File: src/rtl/alu_pkg.sv
// Purpose: shared op codes, buffer state encoding and result entry layout for the ALU result stage.
// Latency: n/a (types, constants and one helper function only).
// Backpressure: n/a.
package alu_pkg;

  typedef enum logic [1:0] {
    OP_ADD = 2'b00,
    OP_SUB = 2'b01,
    OP_AND = 2'b10,
    OP_CMP = 2'b11
  } op_e;

  typedef enum logic [1:0] {
    EMPTY = 2'b00,
    ONE   = 2'b01,
    FULL  = 2'b10
  } state_e;

  // One buffered result: value, op code it came from, and {eq,gt,lt}.
  typedef struct packed {
    logic [4:0] result;
    logic [1:0] sel;
    logic [2:0] flags;
  } entry_t;

  // Bit 4 is only a carry/borrow for add and sub; for and/compare it is not meaningful.
  function automatic logic carry_of(input logic [1:0] sel, input logic [4:0] result);
    return ((op_e'(sel) == OP_ADD) || (op_e'(sel) == OP_SUB)) && result[4];
  endfunction

endpackage

File: src/rtl/alu_result_stage_if.sv
// Purpose: groups the producer-side (ALU) and consumer-side signals of the result stage.
// Latency: n/a (wiring only).
// Backpressure: in_ready toward the ALU, out_ready from the consumer.
// Ports: ALU side in_valid/in_ready/sel/y_add/y_sub/y_and/eq/gt/lt;
//        consumer side out_valid/out_ready/out_result/out_sel/out_flags/out_carry; evt_cnt.
interface alu_result_stage_if;
  logic       in_valid;
  logic       in_ready;
  logic [1:0] sel;
  logic [4:0] y_add;
  logic [4:0] y_sub;
  logic [3:0] y_and;
  logic       eq;
  logic       gt;
  logic       lt;
  logic       out_valid;
  logic       out_ready;
  logic [4:0] out_result;
  logic [1:0] out_sel;
  logic [2:0] out_flags;
  logic       out_carry;
  logic [7:0] evt_cnt;

  // master: drives ALU results and consumer ready (e.g. a test harness)
  modport master (
    output in_valid, sel, y_add, y_sub, y_and, eq, gt, lt, out_ready,
    input  in_ready, out_valid, out_result, out_sel, out_flags, out_carry, evt_cnt
  );

  // slave: the result stage itself
  modport slave (
    input  in_valid, sel, y_add, y_sub, y_and, eq, gt, lt, out_ready,
    output in_ready, out_valid, out_result, out_sel, out_flags, out_carry, evt_cnt
  );
endinterface

File: src/rtl/alu_result_sel.sv
// Purpose: combinational select of the ALU result by op code, plus the carry/borrow bit.
// Latency: 0 cycles (pure combinational).
// Backpressure: none; no handshake.
// Ports: i_sel, i_y_add, i_y_sub, i_y_and, i_eq, i_gt, i_lt in; o_result[4:0], o_carry out.
module alu_result_sel
  import alu_pkg::*;
(
  input  logic [1:0] i_sel,
  input  logic [4:0] i_y_add,
  input  logic [4:0] i_y_sub,
  input  logic [3:0] i_y_and,
  input  logic       i_eq,
  input  logic       i_gt,
  input  logic       i_lt,
  output logic [4:0] o_result,
  output logic       o_carry
);

  logic [4:0] w_result;

  always_comb begin
    w_result = '0;
    case (op_e'(i_sel))
      OP_ADD:  w_result = i_y_add;
      OP_SUB:  w_result = i_y_sub;
      OP_AND:  w_result = {1'b0, i_y_and};
      OP_CMP:  w_result = {2'b00, i_eq, i_gt, i_lt};
      default: w_result = '0;
    endcase
  end

  assign o_result = w_result;
  assign o_carry  = carry_of(i_sel, w_result);

endmodule

File: src/rtl/alu_result_stage.sv
// Purpose: 2-entry in-order buffer for ALU results with EMPTY/ONE/FULL control FSM.
// Latency: 1 cycle from push to out_* when empty.
// Backpressure: in_ready drops only in FULL (state-decoded, no path from out_ready).
// Ports: clk, rst (sync, active-high), bus (alu_result_stage_if.slave).
// Optional feature: define ALU_RESULT_EVT_CNT_EN for a saturating carry-event counter on evt_cnt.
module alu_result_stage
  import alu_pkg::*;
(
  input  logic                 clk,
  input  logic                 rst,
  alu_result_stage_if.slave    bus
);

  state_e     r_state;
  state_e     w_state_nxt;
  entry_t     r_head;
  entry_t     r_tail;
  entry_t     w_new;
  logic [4:0] w_result;
  logic       w_carry;
  logic       w_in_ready;
  logic       w_out_valid;
  logic       w_push;
  logic       w_pop;
  logic       w_head_new;
  logic       w_head_tail;
  logic       w_tail_new;

  alu_result_sel u_sel (
    .i_sel    (bus.sel),
    .i_y_add  (bus.y_add),
    .i_y_sub  (bus.y_sub),
    .i_y_and  (bus.y_and),
    .i_eq     (bus.eq),
    .i_gt     (bus.gt),
    .i_lt     (bus.lt),
    .o_result (w_result),
    .o_carry  (w_carry)
  );

  assign w_new = '{result: w_result, sel: bus.sel, flags: {bus.eq, bus.gt, bus.lt}};

  // Gating with rst keeps the handshake closed for the whole reset cycle, so any
  // push or pop attempted while rst is high never takes effect.
  assign w_in_ready  = !rst && (r_state != FULL);
  assign w_out_valid = !rst && (r_state != EMPTY);
  assign w_push      = bus.in_valid && w_in_ready;
  assign w_pop       = w_out_valid && bus.out_ready;

  always_ff @(posedge clk) begin
    if (rst) begin
      r_state <= EMPTY;
    end else begin
      r_state <= w_state_nxt;
    end
  end

  always_comb begin
    w_state_nxt = r_state;
    w_head_new  = 1'b0;
    w_head_tail = 1'b0;
    w_tail_new  = 1'b0;
    case (r_state)
      EMPTY: begin
        if (w_push) begin
          w_state_nxt = ONE;
          w_head_new  = 1'b1;
        end
      end
      ONE: begin
        if (w_push && w_pop) begin
          // old head leaves and the new entry replaces it in place
          w_head_new = 1'b1;
        end else if (w_push) begin
          w_state_nxt = FULL;
          w_tail_new  = 1'b1;
        end else if (w_pop) begin
          w_state_nxt = EMPTY;
        end
      end
      FULL: begin
        if (w_pop) begin
          w_state_nxt = ONE;
          w_head_tail = 1'b1;
        end
      end
      default: w_state_nxt = EMPTY;
    endcase
  end

  always_ff @(posedge clk) begin
    if (rst) begin
      r_head <= '0;
      r_tail <= '0;
    end else begin
      if (w_head_new) begin
        r_head <= w_new;
      end else if (w_head_tail) begin
        r_head <= r_tail;
      end
      if (w_tail_new) begin
        r_tail <= w_new;
      end
    end
  end

  assign bus.in_ready   = w_in_ready;
  assign bus.out_valid  = w_out_valid;
  assign bus.out_result = rst ? 5'd0 : r_head.result;
  assign bus.out_sel    = rst ? 2'd0 : r_head.sel;
  assign bus.out_flags  = rst ? 3'd0 : r_head.flags;
  assign bus.out_carry  = !rst && carry_of(r_head.sel, r_head.result);

`ifdef ALU_RESULT_EVT_CNT_EN
  logic [7:0] r_evt_cnt;

  always_ff @(posedge clk) begin
    if (rst) begin
      r_evt_cnt <= '0;
    end else if (w_push && w_carry && (r_evt_cnt != 8'hFF)) begin
      r_evt_cnt <= r_evt_cnt + 8'd1;
    end
  end

  assign bus.evt_cnt = rst ? 8'd0 : r_evt_cnt;
`else
  logic w_unused_carry;
  assign w_unused_carry = w_carry;
  assign bus.evt_cnt    = 8'd0;
`endif

endmodule

File: src/flat_wrapper.sv
// flat-port wrapper written by rule: the top's interface ports become plain ports
module alu_result_stage_flat import alu_pkg::*;
  (clk, rst, bus_in_valid, bus_sel, bus_y_add, bus_y_sub, bus_y_and, bus_eq, bus_gt, bus_lt, bus_out_ready, bus_in_ready, bus_out_valid, bus_out_result, bus_out_sel, bus_out_flags, bus_out_carry, bus_evt_cnt);
  alu_result_stage_if bus_i ();
  input  logic clk;
  input  logic rst;
  input wire logic [$bits(bus_i.in_valid)-1:0] bus_in_valid;
  input wire logic [$bits(bus_i.sel)-1:0] bus_sel;
  input wire logic [$bits(bus_i.y_add)-1:0] bus_y_add;
  input wire logic [$bits(bus_i.y_sub)-1:0] bus_y_sub;
  input wire logic [$bits(bus_i.y_and)-1:0] bus_y_and;
  input wire logic [$bits(bus_i.eq)-1:0] bus_eq;
  input wire logic [$bits(bus_i.gt)-1:0] bus_gt;
  input wire logic [$bits(bus_i.lt)-1:0] bus_lt;
  input wire logic [$bits(bus_i.out_ready)-1:0] bus_out_ready;
  output wire logic [$bits(bus_i.in_ready)-1:0] bus_in_ready;
  output wire logic [$bits(bus_i.out_valid)-1:0] bus_out_valid;
  output wire logic [$bits(bus_i.out_result)-1:0] bus_out_result;
  output wire logic [$bits(bus_i.out_sel)-1:0] bus_out_sel;
  output wire logic [$bits(bus_i.out_flags)-1:0] bus_out_flags;
  output wire logic [$bits(bus_i.out_carry)-1:0] bus_out_carry;
  output wire logic [$bits(bus_i.evt_cnt)-1:0] bus_evt_cnt;
  assign bus_i.in_valid = bus_in_valid;
  assign bus_i.sel = bus_sel;
  assign bus_i.y_add = bus_y_add;
  assign bus_i.y_sub = bus_y_sub;
  assign bus_i.y_and = bus_y_and;
  assign bus_i.eq = bus_eq;
  assign bus_i.gt = bus_gt;
  assign bus_i.lt = bus_lt;
  assign bus_i.out_ready = bus_out_ready;
  assign bus_in_ready = bus_i.in_ready;
  assign bus_out_valid = bus_i.out_valid;
  assign bus_out_result = bus_i.out_result;
  assign bus_out_sel = bus_i.out_sel;
  assign bus_out_flags = bus_i.out_flags;
  assign bus_out_carry = bus_i.out_carry;
  assign bus_evt_cnt = bus_i.evt_cnt;
  alu_result_stage u_core (.clk(clk), .rst(rst), .bus(bus_i));
endmodule
File: config.mk
export PLATFORM = ihp-sg13g2
export DESIGN_NAME = alu_result_stage_flat
export DESIGN_NICKNAME = d
export VERILOG_FILES = /design/src/rtl/alu_pkg.sv /design/src/rtl/alu_result_stage_if.sv /design/src/rtl/alu_result_sel.sv /design/src/rtl/alu_result_stage.sv /design/src/flat_wrapper.sv
export SDC_FILE = /design/constraint.sdc
export NUM_CORES = 1
export LEC_CHECK = 0
export BUFFER_PORTS_ARGS = -buffer_cell sg13g2_buf_2
export CORE_UTILIZATION = 30
export CTS_BUF_LIST = sg13g2_buf_16
export DETAILED_ROUTE_END_ITERATION = 10
export PLACE_DENSITY = 0.57
export SETUP_SLACK_MARGIN = 0.15
export SKIP_LAST_GASP = 1
export SYNTH_ARGS = -nofsm -noshare
export SYNTH_HDL_FRONTEND = slang
export SYNTH_SLANG_ARGS = --single-unit
File: constraint.sdc
create_clock -name clk -period 1.2 [get_ports clk]
set_input_delay 0.24 -clock clk [delete_from_list [all_inputs] [get_ports clk]]
set_output_delay 0.24 -clock clk [all_outputs]
set_load 0.01 [all_outputs]
### Word level (Yosys, flattened, before mapping)

Index checks and enable logic that the tools add are counted.

| storage, ports and cells | value |
|---|---|
| register bits | 22 |
| input port bits | 23 |
| output and inout bits | 21 |
| logic and storage cells | 52 |

| cells by class | value |
|---|---|
| eq/ne operators | 11 |
| mux-type cells | 19 |
| reductions and logical operators | 15 |

Operator list:

| cell | number |
|---|---|
| $mux W10 | 2 |
| $pmux W5 S4 | 1 |
| $mux W2 | 6 |
| $logic_and A1 B1 Y1 | 7 |
| $eq A2 B1 Y1 const B | 3 |
| $eq A2 B2 Y1 const B | 3 |
| $logic_not A2 Y1 | 3 |
| $mux W1 | 6 |
| $pmux W2 S3 | 1 |
| $mux W5 | 1 |
| $ne A2 B1 Y1 const B | 2 |
| $ne A2 B2 Y1 const B | 2 |
| $reduce_and A4 Y1 | 1 |
| $reduce_bool A2 Y1 | 2 |
| $mux W3 | 1 |
| $ne A3 B1 Y1 const B | 1 |
| $pmux W1 S2 | 1 |
| $logic_not A1 Y1 | 1 |
| $logic_or A1 B1 Y1 | 1 |

### Depth between registers and ports, before layout

Gate-level depths: netlist (run 1).

| depth | value |
|---|---|
| word-level depth | 7 |
| depth in mapped cells | 7 |
| mapped depth without buffers | 4 |

### Cells and area by module

From an unflattened synthesis (run 1), not the netlist that was laid out.

| unflattened totals | value |
|---|---|
| cell total of the unflattened synthesis | 155 |
| area total of the unflattened synthesis | 2,447.6 µm² |

Modules (own cells, without submodules):

| module | instances | cells an instance | area each (µm²) | sequential area each (µm²) |
|---|---|---|---|---|
| alu_result_stage | 1 | 143 | 2,208.1 | 1,077.8 |
| alu_result_sel | 1 | 12 | 239.5 | 0.0 |

### Worst setup path before layout (run 1)

OpenSTA, ideal clock, no wires.

| path | value |
|---|---|
| path type | in2reg |
| from | in bus_in_valid |
| to | reg u_core.r_head[4] (netlist name) |
| setup time | 0.123 ns |
| data arrival time | 0.741 ns |
| data required time | 1.077 ns |
| setup slack | 0.336 ns |
| stages on the path | 6 |
| path buffers | 2 |
| cells stage by stage | nor2b_2 > nand3_1 > buf_4 > buf_16 > o21ai_1 > a21oi_1 |

| on the way | value |
|---|---|
| word-level cells in the longest chain between the ends | 5 |
| elaborated cells on any way between the ends | 7 |
| those cells by class | 4 x mux; 3 x reduce/logical |

Ends and longest elaborated chain:

| item | RTL line | source |
|---|---|---|
| start: declaration | flat_wrapper.sv:7 | `input wire logic [$bits(bus_i.in_valid)-1:0] bus_in_valid;` |
| $logic_and A1 B1 Y1 (*) | alu_result_stage.sv:47 | `assign w_push = bus.in_valid && w_in_ready;` |
| $logic_and A1 B1 Y1 | alu_result_stage.sv:71 | `if (w_push && w_pop) begin` |
| $mux W1 | alu_result_stage.sv:71 |  |
| $pmux W1 S2 (*) | alu_result_stage.sv:63 | `case (r_state)` |
| $mux W10 or $reduce_bool A2 Y1 (tied branches) | - |  |
| end signal: assignment | alu_result_stage.sv:97 | `r_head <= w_new;` |
| end signal: assignment | alu_result_stage.sv:99 | `r_head <= r_tail;` |
| end: declaration | alu_result_stage.sv:16 | `entry_t r_head;` |

Every way passes the cells marked *; elsewhere a longest branch is shown, timed or not.
A chain may end at the register's enable or synchronous reset.

### Final worst setup path (run 1)

| path | value |
|---|---|
| from | reg u_core.r_state[0] |
| to | reg u_core.r_tail[9] (netlist name) |

| on the way | value |
|---|---|
| word-level cells in the longest chain between the ends | 6 |
| elaborated cells on any way between the ends | 11 |
| those cells by class | 2 x eq/ne; 3 x mux; 6 x reduce/logical |

Ends and longest elaborated chain:

| item | RTL line | source |
|---|---|---|
| start: declaration | alu_result_stage.sv:14 | `state_e r_state;` |
| start signal: assignment | alu_result_stage.sv:54 | `r_state <= w_state_nxt;` |
| $ne A2 B2 Y1 or $reduce_bool A2 Y1 (tied branches) | alu_result_stage.sv:45, alu_result_stage.sv:46 |  |
| $logic_and A1 B1 Y1, on equally long branches | alu_result_stage.sv:45, alu_result_stage.sv:46 |  |
| $logic_and A1 B1 Y1, on equally long branches | alu_result_stage.sv:47, alu_result_stage.sv:48 |  |
| $mux W1 or $logic_and A1 B1 Y1 (tied branches) | alu_result_stage.sv:74, alu_result_stage.sv:71 |  |
| $mux W1 | alu_result_stage.sv:71 |  |
| $mux W1 (*) | alu_result_stage.sv:63 |  |
| end signal: assignment | alu_result_stage.sv:102 | `r_tail <= w_new;` |
| end: declaration | alu_result_stage.sv:17 | `entry_t r_tail;` |

Marks and branches as above.

==> results of run 1 <==
-- area by class of cell --
cell class	count	area (µm²)
Clock buffer	5	227
Multi-Input combinational cell	110	1050
Clock inverter	2	10.9
Inverter	12	78.0
Sequential cell	22	1080
Tie cell	30	218
Timing Repair Buffer	55	506
Fill cell	529	4760
-- cells by family after synthesis --
logic type	count (synthesis)	share of synthesized area
muxes	4	0.0526
and+or+nand+nor	53	0.173
AOI/OAI and AO/OA	53	0.191
other	2	0.00576
DFF	22	0.428
buffers and inverters	33	0.150
-- where the power goes --
part	switching, W	internal (W)	total, W
logic	0.000106	0.0000856	0.000191
clock network	0.000229	0.000611	0.000840
registers	0.00000822	0.00104	0.00105
total	0.000343	0.00173	0.00208
-- timing repair --
action | CTS | global route
setup buffers | 1 | 2
gates resized for setup | 0 | 4
setup endpoints to repair | 1 | 9
endpoints found under the hold margin | 0 | 0
pin swaps | 0 | 1
-- flip-flops by register name, summed over array words and instances, names as in the netlist --
name and count:
u_core.r_tail 10, u_core.r_state 2, u_core.r_head 10
-- metrics by stage --
stage | instances | hold WS (ns) | power (W) | instance area, µm²
2_1_floorplan | 195 | 0.274 | 0.00120 | 2720
3_3_place_gp | 226 | 0.289 | 0.00124 | 2900
3_5_place_dp | 226 | 0.293 | 0.00124 | 2900
4_1_cts | 234 | 0.260 | 0.00209 | 3140
5_1_grt | 236 | 0.269 | 0.00216 | 3170
6_report | 236 | 0.270 | 0.00208 | 3170
-- synth_stat cells (all sizes together) --
cell,instances,area [µm²]
a21oi,40,363
nor3,2,18.1
mux2,1,18.1
nand2b,6,54.4
and2,1,9.07
buf,21,299
nand2,21,152
inv,12,78.0
tielo,1,7.26
tiehi,1,7.26
o21ai,12,109
nor2,13,94.3
nand3,2,18.1
a22oi,1,10.8
or2,2,20.0
mux4,3,114
dfrbpq,22,1080
and3,1,12.7
nor2b,5,56.2
-- worst reg2reg max path, stage by stage, from the launching register on --
cell      delay (ns)
dfrbpq_1        0.23
nor2b_1         0.18
and3_2          0.21
buf_8           0.10
nand2_1         0.05
a21oi_1         0.07
-- worst max path at each step --
stage                                              start                             to  cells past startpoint
after CTS                 u_core.r_state[1]$_SDFFE_PP0P_                   bus_in_ready                      4
after global routing      u_core.r_state[1]$_SDFFE_PP0P_  u_core.r_head[8]$_SDFFE_PP0P_                      6
final                     u_core.r_state[0]$_SDFFE_PP0P_  u_core.r_tail[9]$_SDFFE_PP0P_                      5
after floorplan                             bus_in_valid  u_core.r_head[4]$_SDFFE_PP0P_                      6
after detailed placement                    bus_in_valid  u_core.r_head[9]$_SDFFE_PP0P_                      6
after global placement                      bus_in_valid  u_core.r_head[9]$_SDFFE_PP0P_                      6
-- placed cells by master, fill, tap and decap left out --
cell type  synthesis  final
nand3_1            2      2
a21oi_1           40     40
nand2b_1           6      6
buf_2              2     37
inv_8              1      1
dfrbpq_2           0      1
dfrbpq_1          22     21
mux4_1             3      3
buf_4              1      1
o21ai_1           12     12
nor2b_2            3      3
nand2_1           21     21
nor3_1             2      2
or2_2              1      1
mux2_1             1      1
buf_8              6      2
and3_2             0      1
nor2_1            13     13
nor2b_1            2      2
tielo              1      8
buf_16             1      5
a22oi_1            1      1
or2_1              1      1
tiehi              1     22
and2_2             0      1
inv_1             11     13
buf_1             11     15
-- routing by layer --
layer / global-route usage / vias up
Metal1: - / 673
Metal2: 0.105 / 478
Metal3: 0.0770 / 6
Metal4: 0 / 0
Metal5: 0 / -
==> reports/results.txt, run 1 <==
The flow ran to the end, and the final reports show no timing, DRC or antenna violations. For the level count of the clock H-tree, the log shows 2. The post-CTS clock slew at the launch and capture registers of the worst setup and hold paths was 0.02 ns.

The routed length per placed instance is 20.2 µm, and the I/O pin count is 44. The starting utilization of the core area is 0.318, and the data arrival time of the worst path is 0.98 ns. In this run the most critical hold path is launched from bus_out_ready. Setup slack on the critical path of the routed design comes to 0.229 ns. The total overflow left after global routing is 0.

Count of input and output buffers: 35. The synthesized design contains 22 register bits. OpenSTA, run right after detailed placement, puts the worst setup slack at 0.0995 ns. In this run the core area contains 23 standard-cell rows. The via count normalized by instance count came out at 4.90. The largest single stage delay on the critical path is 0.23 ns. The slack of the worst reg-to-reg path is 0.23 ns, and the worst clock skew is 0.000921 ns. The run gives 1157 as the number of vias in the routed layout. The max-slew violation count came out at 0. The run gives 1 as the number of warning messages in the yosys log.

The detailed placement HPWL is 3.98 mm. On the critical path, the stage with the largest delay is an instance of dfrbpq_1. For the number of failing hold endpoints at the final stage, the log shows 0. From bottom edge to top edge, the die measures 127 µm. The clock passes through at most 2 buffers.

The critical register-to-register path startpoint was u_core.r_state[0]$_SDFFE_PP0P_. The number of inserted diodes was 0. The path with the worst hold slack has its endpoint at u_core.r_state[1]$_SDFFE_PP0P_.

The insertion delay of the later-clocked pin in the worst-skew pair was 0.13 ns; the leakage power was 310 nW. The total die area was 16000 µm². Walking the worst path, the cells encountered are nor2b_1 > and3_2 > buf_8 > nand2_1 > a21oi_1. For this design, the sink count on the clock tree is 22.

In this design, the largest share of critical-path delay is due to simple AND/OR/NAND/NOR gates. The period utilization works out to 0.809. The logs give 259 for the final layout net count and 7.65 mm for the global-route wire length before repair. The number of nets with antenna violations after routing was 0.

The number of failing setup endpoints in the final timing report came out at 0. The via count of the first global-routing pass is 1214. The capture point of the worst reg-to-reg path was u_core.r_tail[9]$_SDFFE_PP0P_.

The global-route usage over all layers is 0.0448, and the maximum frequency from static timing analysis is 1030 MHz. The floorplan step defined a core boundary enclosing 7930 µm². For this design, the CTS-stage hold fixing added 0 buffers.

For the worst flop-to-flop path, the logic depth is 5. Of all nets on the critical path, the largest fanout is 8. Measured along the x axis, the die boundary spans 127 µm.

The power per cell area came out at 655 nW/µm². The logs give 1.20 ns for the critical path required time and 2.19 mm for the total Metal3 wirelength after detailed routing. Routability-driven placement congestion ratio: 0.533. The hold-critical path depth is 2. The detailed router put a total of 2.54 mm of wire on Metal2. Summing every instance area after synthesis gives 2520 µm².

Summed over all failing endpoints, the final setup total negative slack is 0 ns. The routed length on Metal4 was 50 µm; the time the final worst path needs with I/O delays and setup was 0.971 ns. The sequential share of the synthesized area is 0.428. The tools report the initial antenna violation count as 0.

For the pin with the worst max-slew slack, the measured transition is 0.150 ns. The post-layout utilization of the core was 0.400; the average instance area after synthesis was 15.1 µm². After the first detailed-routing iteration, the DRC count stood at 55. The worst max-slew margin expressed relative to the limit is 0.940, and the buffers plus inverters on the worst setup path is 1. The logs give 0 for the number of tap instances and 5 for the number of CTS-inserted buffers. The root buffer cell chosen for the clock tree is buf_16. Wires add up to 4.78 mm. The area added between synthesis and finish is 25.8%. The tool flagged a number of max-cap violations equal to 0. The remaining design rule violation count was 0; the fraction of layout instances using a drive strength above 1 was 0.225. For the max-fanout violation count, the log shows 0.

The peak ir drop on the vdd network came out at 3.73 mV. Setup repair after global routing left no endpoint under its margin. By startpoint and endpoint, the worst setup path is classified as reg2reg. The maximum number of pins on one net before global-route repair is 9.

After detailed routing, no signal wire sits above Metal4. Instance count of the mapped netlist: 167. The element type at the critical path start is a flop. The tightest min-delay check is of the in2reg type. The type of destination of the critical path was a flop. The run gives 4 as the first-pass iteration count of the detailed router. After synthesis, the netlist uses 26 different library cells. TritonCTS built the clock tree.
Note: power is estimated with default switching activity, not from simulation.
==> inputs of run 2 (changes only) <==
Settings changed: ABC_AREA from default to 1, PLACE_DENSITY 0.57 to 0.6.
Clock period 1.2 ns to 0.88 ns, I/O delays scaled along.
==> reports/results.txt, run 2 <==
The flow ran to the end, but the final reports show violations. The checks that failed: setup timing. The total die area was 15300 µm² (-4.6%); the power per cell area was 796 nW/µm² (+21%). The worst min-delay path category was in2reg.

The horizontal die dimension is 124 µm (-2.3%). The most used flip-flop cell after synthesis was dfrbpq_1. TritonCTS built the clock tree. The fraction of layout instances using a drive strength above 1 is 0.294 (+0.0691), and the via count of the first global-routing pass is 1415 (+17%). The sequential share of the synthesized area came out at 0.457 (+0.0290). The worst setup path is of the reg2reg kind. The period utilization is 1.14 (+0.334), and the row count is 23 (unchanged). The worst setup path is launched from a flop. Data arrival time of the worst path: 1.02 ns (+0.04 ns). The pin slew with the least headroom to its limit works out to 0.184 ns (+0.0343 ns). The insertion delay of the later-clocked pin in the worst-skew pair came out at 0.14 ns (about the same). The routed length per placed instance works out to 18.7 µm (-7.6%). The maximum number of pins on one net before global-route repair came out at 9 (unchanged). The most instantiated library cell after synthesis was nand2_1.

Max-fanout violation count: 0 (unchanged). The run gives 4.24 mm (+6.6%) as the detailed placement HPWL. The flip-flop and latch count after synthesis was 22 (unchanged). The logs give 0.90 ns (-0.30 ns) for the critical path required time and 44 (unchanged) for the I/O pin count.

The post-CTS clock slew at the launch and capture registers of the worst setup and hold paths is 0.02 ns (about the same). The run gives 0.307 (-0.0104) as the starting utilization of the core area. Final-layout setup total negative slack: -2.11 ns (-2.11 ns). The clock group share of total power was 0.390 (-0.014). Remaining design rule violation count: 0 (unchanged). The run gives 4 (unchanged) as the first-pass iteration count of the detailed router.

The number of failing hold endpoints at the final stage is 0 (unchanged), and the average instance area after synthesis is 13.8 µm² (-8.5%). The slowest stage of the critical path belongs to the cell dfrbpq_2. The internal power is 0.00245 W (+41%). The peak per-stage delay on the critical path came out at 0.19 ns (-0.04 ns).

The number of inserted diodes was 0 (unchanged). The number of tap instances is 0 (unchanged), and the global-route wire length before repair is 8.47 mm (+11%). The worst clock skew was 0.00223 ns (+0.00131 ns); the number of vias in the routed layout was 1304 (+13%).

The net switching power figure was 0.000501 W (+46%); the clock sink total was 22 (unchanged). Traced cell by cell, the critical path runs through buf_1 > nand4_1 > buf_1 > nor2_2 > buf_1 > inv_2 > o21ai_1 > a21oi_1. The switching fraction of total power was 0.170 (+0.00471).

The area share of the leading cell type in the synthesized netlist works out to 0.457 (+0.0290). Worst max-slew margin expressed relative to the limit: 0.926 (-0.0137). The clock tree buffer depth was 2 (unchanged); the Metal2 routed wirelength after detailed routing was 3.11 mm (+23%). Routability-driven placement congestion ratio: 0.497 (-6.8%). STA classifies the critical path endpoint as a flop.

The count of placed standard cells including taps is 261 (+15%), and the floorplan core area is 7680 µm² (-3.2%). The cell chosen for the clock root is buf_16. The tools report the total grt overflow as 0 (unchanged).

The count of hold buffers inserted by post-cts repair was 0 (unchanged). The kind of cell adding the most delay to the critical path is buffers and inverters. The tools report the worst setup margin as -0.126 ns (-0.355 ns). Most common library cell in the layout ignoring fill and taps: buf_1. The via count normalized by instance count is 4.56 (-7.0%), and the final layout net count is 309 (+19%). The critical-path maximum fanout came out at 4 (-4).

The largest registers in the layout are u_core.r_head (10), u_core.r_tail (10), u_core.r_state (2). The initial antenna violation count came out at 0 (unchanged). The total routed wirelength was 5.35 mm (+12%); the logic gate share of total power was 0.121 (+0.029). The tools report the max-slew violation count as 0 (unchanged). The maximum frequency from static timing analysis is 994 MHz (-3.4%). For the cell area after technology mapping, the log shows 2360 µm² (-6.3%).

The final standard cell count with taps included and fillers excluded is 286 (+21%), and the worst hold slack is 0.227 ns (-0.0425 ns). Routed length on Metal4: 42 µm (-16%). The tools report the number of failing setup endpoints in the final timing report as 23 (+23).

In the layout the commonest cells are buf_1, buf_2, nand2_1, tiehi, dfrbpq_1. The post-layout utilization of the core is 0.483 (+0.0830). The peak ir drop on the vdd network is 4.19 mV (+12%). Instance count of the mapped netlist: 171 (+2.4%). By area the synthesized netlist is led by dfrbpq_1, nand2_1, a21oi_1.

Counting instances in the post-synthesis netlist gives the leading cell types as nand2_1, dfrbpq_1, inv_1. For the number of violations reported at the end of detailed-routing iteration 0, the log shows 31 (-44%). The area added between synthesis and finish was 57.1%; the number of distinct library cells after synthesis was 21 (-19%). The total Metal3 wirelength after detailed routing is 2.20 mm (+0.23%), and the buffers plus inverters on the worst setup path is 4 (+3). The vertical extent of the die came out at 124 µm (-2.3%).

The count of input and output buffers works out to 35 (unchanged). The level count of the clock H-tree came out at 2 (unchanged). The share of power burned in registers was 0.489 (-0.015); the time the final worst path needs with I/O delays and setup was 1.01 ns (+0.0346 ns). The number of warning messages in the yosys log is 1 (unchanged). For the number of CTS-inserted buffers, the log shows 5 (unchanged).

The largest total area in the synthesized netlist belongs to dfrbpq_1. The most numerous cell type found on the critical path is buf_1. The tools report the global-route usage over all layers as 0.0497 (+0.00484). The number of nets with antenna violations after routing was 0 (unchanged). The run gives 0 (unchanged) as the number of maximum-capacitance constraint violations. Setup repair after global routing could not meet its margin everywhere. Leakage power: 273 nW (-12%).
run 2: cell count changes after synthesis, moves of 6 or more:
cell | previous run | this run
nor2b_1 | 2 | 17
inv_1 | 11 | 19
a21oi_1 | 40 | 18
nor2_1 | 13 | 7
nand3_1 | 2 | 9
nand2_1 | 21 | 28
run 2: area by class of cell:
class,instances,area [µm²]
Multi-Input combinational cell,112,1070
Tie cell,30,218
Sequential cell,22,1080
Clock inverter,2,10.9
Timing Repair Buffer,94,963
Fill cell,473,3970
Clock buffer,5,227
Inverter,21,140
run 2: cells by family after synthesis:
group / Yosys count / synth area share
flip-flops: 22 / 0.457
other: 2 / 0.00615
AO/OA/AOI/OAI: 37 / 0.147
AND/OR/NAND/NOR: 75 / 0.271
buffers and inverters: 35 / 0.120
run 2: path summary, 6_finish.rpt:
check / start / endpoint / slack [ns] / cells after the start
setup / recovery: u_core.r_state[0]$_SDFFE_PP0P_ / u_core.r_tail[8]$_SDFFE_PP0P_ / -0.13 / 8
hold reg to reg: u_core.r_tail[8]$_SDFFE_PP0P_ / u_core.r_tail[8]$_SDFFE_PP0P_ / 0.29 / 2
setup reg to reg: u_core.r_state[0]$_SDFFE_PP0P_ / u_core.r_tail[8]$_SDFFE_PP0P_ / -0.13 / 8
hold / removal: bus_gt / u_core.r_tail[1]$_SDFFE_PP0P_ / 0.23 / 3
run 2: metrics by stage:
step                      area [µm²]  total power, W  setup WS (ns)
after floorplan                 2600         0.00161        -0.0721
after global placement          3060         0.00173         -0.169
after detailed placement        3060         0.00173         -0.197
after CTS                       3440         0.00291         -0.127
after global routing            3710         0.00305         -0.214
final                           3710         0.00295         -0.126
run 2: tightest hold or removal path, delay by kind of cell:
kind                   cells  cell delay [ns]
buffers and inverters      2             0.10
AO/OA/AOI/OAI              1             0.05
run 2: timing repair:
item / 4_1_cts / 5_1_grt
gates cloned: 0 / 0
pin swaps: 3 / 4
resized for setup: 24 / 19
setup endpoints to repair: 35 / 35
hold endpoints to repair: 0 / 0
setup buffers: 3 / 15
run 2: routing by layer:
layer   GRT usage  up-vias  part of all wire
Metal1          -      770                 -
Metal2      0.125      525              0.58
Metal3     0.0798        9              0.41
Metal4          0        0            0.0079
Metal5          0        -                 0
run 2: power by group through the flow:
| stage | sequential [W] | combinational, W | clock [W] |
|---|---|---|---|
| after floorplan | 0.00145 | 0.000166 | 0 |
| after global placement | 0.00145 | 0.000278 | 0 |
| after detailed placement | 0.00145 | 0.000280 | 0 |
| after CTS | 0.00144 | 0.000307 | 0.00116 |
| after global routing | 0.00145 | 0.000396 | 0.00120 |
| final | 0.00144 | 0.000356 | 0.00115 |
==> inputs of run 3 (changes only) <==
Settings changed: ABC_AREA 1 to default, CTS_CLUSTER_DIAMETER from default to 150, PLACE_DENSITY 0.6 to 0.59.
==> reports/results.txt, run 3 (synthesized netlist as in run 1, its figures left out) <==
The post-CTS clock slew at the launch and capture registers of the worst setup and hold paths was 0.02 ns (about the same); the slack of the worst reg-to-reg path was 0.02 ns (+0.14 ns). The insertion delay of the later-clocked pin in the worst-skew pair came out at 0.13 ns (about the same). TritonCTS built the clock tree. The area added between synthesis and finish is 50.3%. The largest registers in the layout are u_core.r_head (10), u_core.r_tail (10), u_core.r_state (2).

Category of the most critical setup path: reg2reg. The tools report the worst clock skew as 0.000872 ns (-0.00136 ns). The tools report the critical path launch point as u_core.r_state[1]$_SDFFE_PP0P_. The depth of the worst register-to-register path is 5 (-3). The run finished with clean final reports. For the global-route wire length before repair, the log shows 8.68 mm (+2.5%).

The logs give 44 (unchanged) for the I/O pin count and 2 (unchanged) for the clock tree buffer depth. The run gives 0 (unchanged) as the number of nets with antenna violations after routing. The tools report the row count as 23 (unchanged). The max-slew violation count was 0 (unchanged).

The tools report the level count of the clock H-tree as 2 (unchanged). Most common library cell in the layout ignoring fill and taps: buf_2. The logs give 7930 µm² (+3.3%) for the floorplan core area and 0 (unchanged) for the number of inserted diodes.

The vertical extent of the die was 127 µm (+2.4%). The tools report the worst hold path startpoint as bus_eq. The tree is rooted in a buf_16.

The run gives 22 (unchanged) as the clock sink total. The count of hold buffers inserted by post-cts repair is 0 (unchanged). The peak ir drop on the vdd network is 8.06 mV (+92%), and the final layout net count is 274 (-11%).

The routability-driven placement congestion ratio is 0.525 (+5.7%). The final instance area is 3790 µm² (+2.2%). The Metal2 routed wirelength after detailed routing is 3.09 mm (-0.68%). The count of placed standard cells including taps is 240 (-8.0%), and the final standard cell count with taps included and fillers excluded is 251 (-12%).

The routed length per placed instance works out to 21.8 µm (+17%). The tools report the timing endpoint of the critical path as u_core.r_head[8]$_SDFFE_PP0P_. The tools report the capture point of the worst reg-to-reg path as u_core.r_head[8]$_SDFFE_PP0P_.

The tightest min-delay check is of the in2reg type. For the total die area, the log shows 16000 µm² (+4.8%). For the starting utilization of the core area, the log shows 0.318 (+0.0104).

The run gives 4.21 mm (-0.73%) as the detailed placement HPWL. Setup repair after global routing could not meet its margin everywhere. The logs give 0.87 ns (-0.15 ns) for the data arrival time of the worst path and 42 (+35%) for the number of violations reported at the end of detailed-routing iteration 0. The power per cell area was 778 nW/µm² (-2.3%); the max-fanout violation count was 0 (unchanged). Period utilization: 0.980 (-0.162). The fraction of layout instances using a drive strength above 1 works out to 0.482 (+0.188). The pin slew with the least headroom to its limit is 0.277 ns (+0.0926 ns), and the total routed wirelength is 5.48 mm (+2.4%). The horizontal die dimension came out at 127 µm (+2.4%).

The worst setup path is launched from a flop. The via count normalized by instance count came out at 4.88 (+7.0%). The time the final worst path needs with I/O delays and setup is 0.863 ns (-0.143 ns).

The placed cell area is 3120 µm² (+2.0%). The critical-path maximum fanout works out to 4 (unchanged). The number of CTS-inserted buffers is 5 (unchanged), and the worst max-slew margin expressed relative to the limit is 0.890 (-0.0369).

The run gives 288 nW (+5.5%) as the leakage power. Number of vias in the routed layout: 1225 (-6.1%). The overall power after layout is 0.00295 W (-0.15%), and the first-pass iteration count of the detailed router is 4 (unchanged). The logs give 0 (unchanged) for the number of tap instances and 0.478 (-0.00518) for the post-layout utilization of the core.

The number of maximum-capacitance constraint violations came out at 0 (unchanged). The routed length on Metal4 was 8 µm (-81%). The logs give 1160 MHz (+17%) for the maximum frequency from static timing analysis and 0 (unchanged) for the initial antenna violation count.

The top layer reached by signal wires was Metal4. The maximum number of pins on one net before global-route repair was 9 (unchanged). In the layout the commonest cells are buf_2, a21oi_2, tiehi.

The total Metal3 wirelength after detailed routing was 2.38 mm (+8.3%). The via count of the first global-routing pass is 1423 (+0.57%), and the critical path required time is 0.88 ns (-0.02 ns). STA classifies the critical path endpoint as a flop.

The run gives 0.235 ns (+0.00788 ns) as the worst hold slack. The tools report the critical register-to-register path startpoint as u_core.r_state[1]$_SDFFE_PP0P_. The count of input and output buffers is 35 (unchanged). The run gives 0 (unchanged) as the number of failing hold endpoints at the final stage. The global-route usage over all layers was 0.0491 (-0.000534). The remaining design rule violation count is 0 (unchanged), and the total grt overflow is 0 (unchanged). The tools report the number of failing setup endpoints in the final timing report as 0 (-100%).
==> run 3: cell count changes in the layout (fill, tap and decap cells not counted), sizes merged, moves of 3 or more <==
cell / delta
buf: -24
nor2b: -13
a22oi: -5
nand3: -7
nand2: -7
nand2b: +5
nor2: +4
nor3: -3
inv: -9
a21oi: +22
mux4: +3
==> run 3: worst min path at each step <==
stage,end,cells after the start,slack [ns]
floorplan,u_core.r_state[1]$_SDFFE_PP0P_,1,0.23
global placement,u_core.r_tail[1]$_SDFFE_PP0P_,2,0.29
CTS,u_core.r_tail[2]$_SDFFE_PP0P_,3,0.23
finish,u_core.r_tail[2]$_SDFFE_PP0P_,3,0.24
detailed placement,u_core.r_tail[4]$_SDFFE_PP0P_,2,0.30
global route,u_core.r_tail[2]$_SDFFE_PP0P_,3,0.23
==> run 3: final cells by class <==
class                           count  area, µm²
Fill cell                         484       4140
Clock buffer                        5        227
Tie cell                           30        218
Sequential cell                    22       1080
Inverter                           12       81.6
Multi-Input combinational cell    110       1290
Timing Repair Buffer               70        884
Clock inverter                      2       10.9
==> run 3: power by group <==
part,total (W),switching [W],internal (W)
combinational,0.000369,0.000184,0.000185
sequential,0.00143,0.0000127,0.00142
clock,0.00115,0.000315,0.000833
==> run 3: metrics by stage <==
| stage | setup TNS [ns] | worst slack (ns) |
|---|---|---|
| 3_5_place_dp | -0.575 | -0.0554 |
| 5_1_grt | -0.296 | -0.0347 |
| 6_report | 0 | 0.0172 |
| 4_1_cts | 0 | 0.0174 |
| 3_3_place_gp | -0.329 | -0.0355 |
| 2_1_floorplan | 0 | 0.0922 |
==> run 3: metal layers <==
layer / vias up / GRT usage
Metal1: 703 / -
Metal2: 520 / 0.123
Metal3: 2 / 0.0785
Metal4: 0 / 0
Metal5: - / 0
==> run 3: timing repair <==
action | 4_1_cts | 5_1_grt
endpoints found under the hold margin | 0 | 0
setup buffers | 3 | 1
pin swaps | 14 | 9
endpoints found under the setup margin | 34 | 34
gates resized for setup | 30 | 31
==> run 3: critical path, cell delays in order, from the launching register on <==
cell and delay [ns]:
dfrbpq_2 0.20, nor2b_2 0.15, and2_2 0.16, buf_1 0.08
a21oi_1 0.06, o21ai_1 0.09
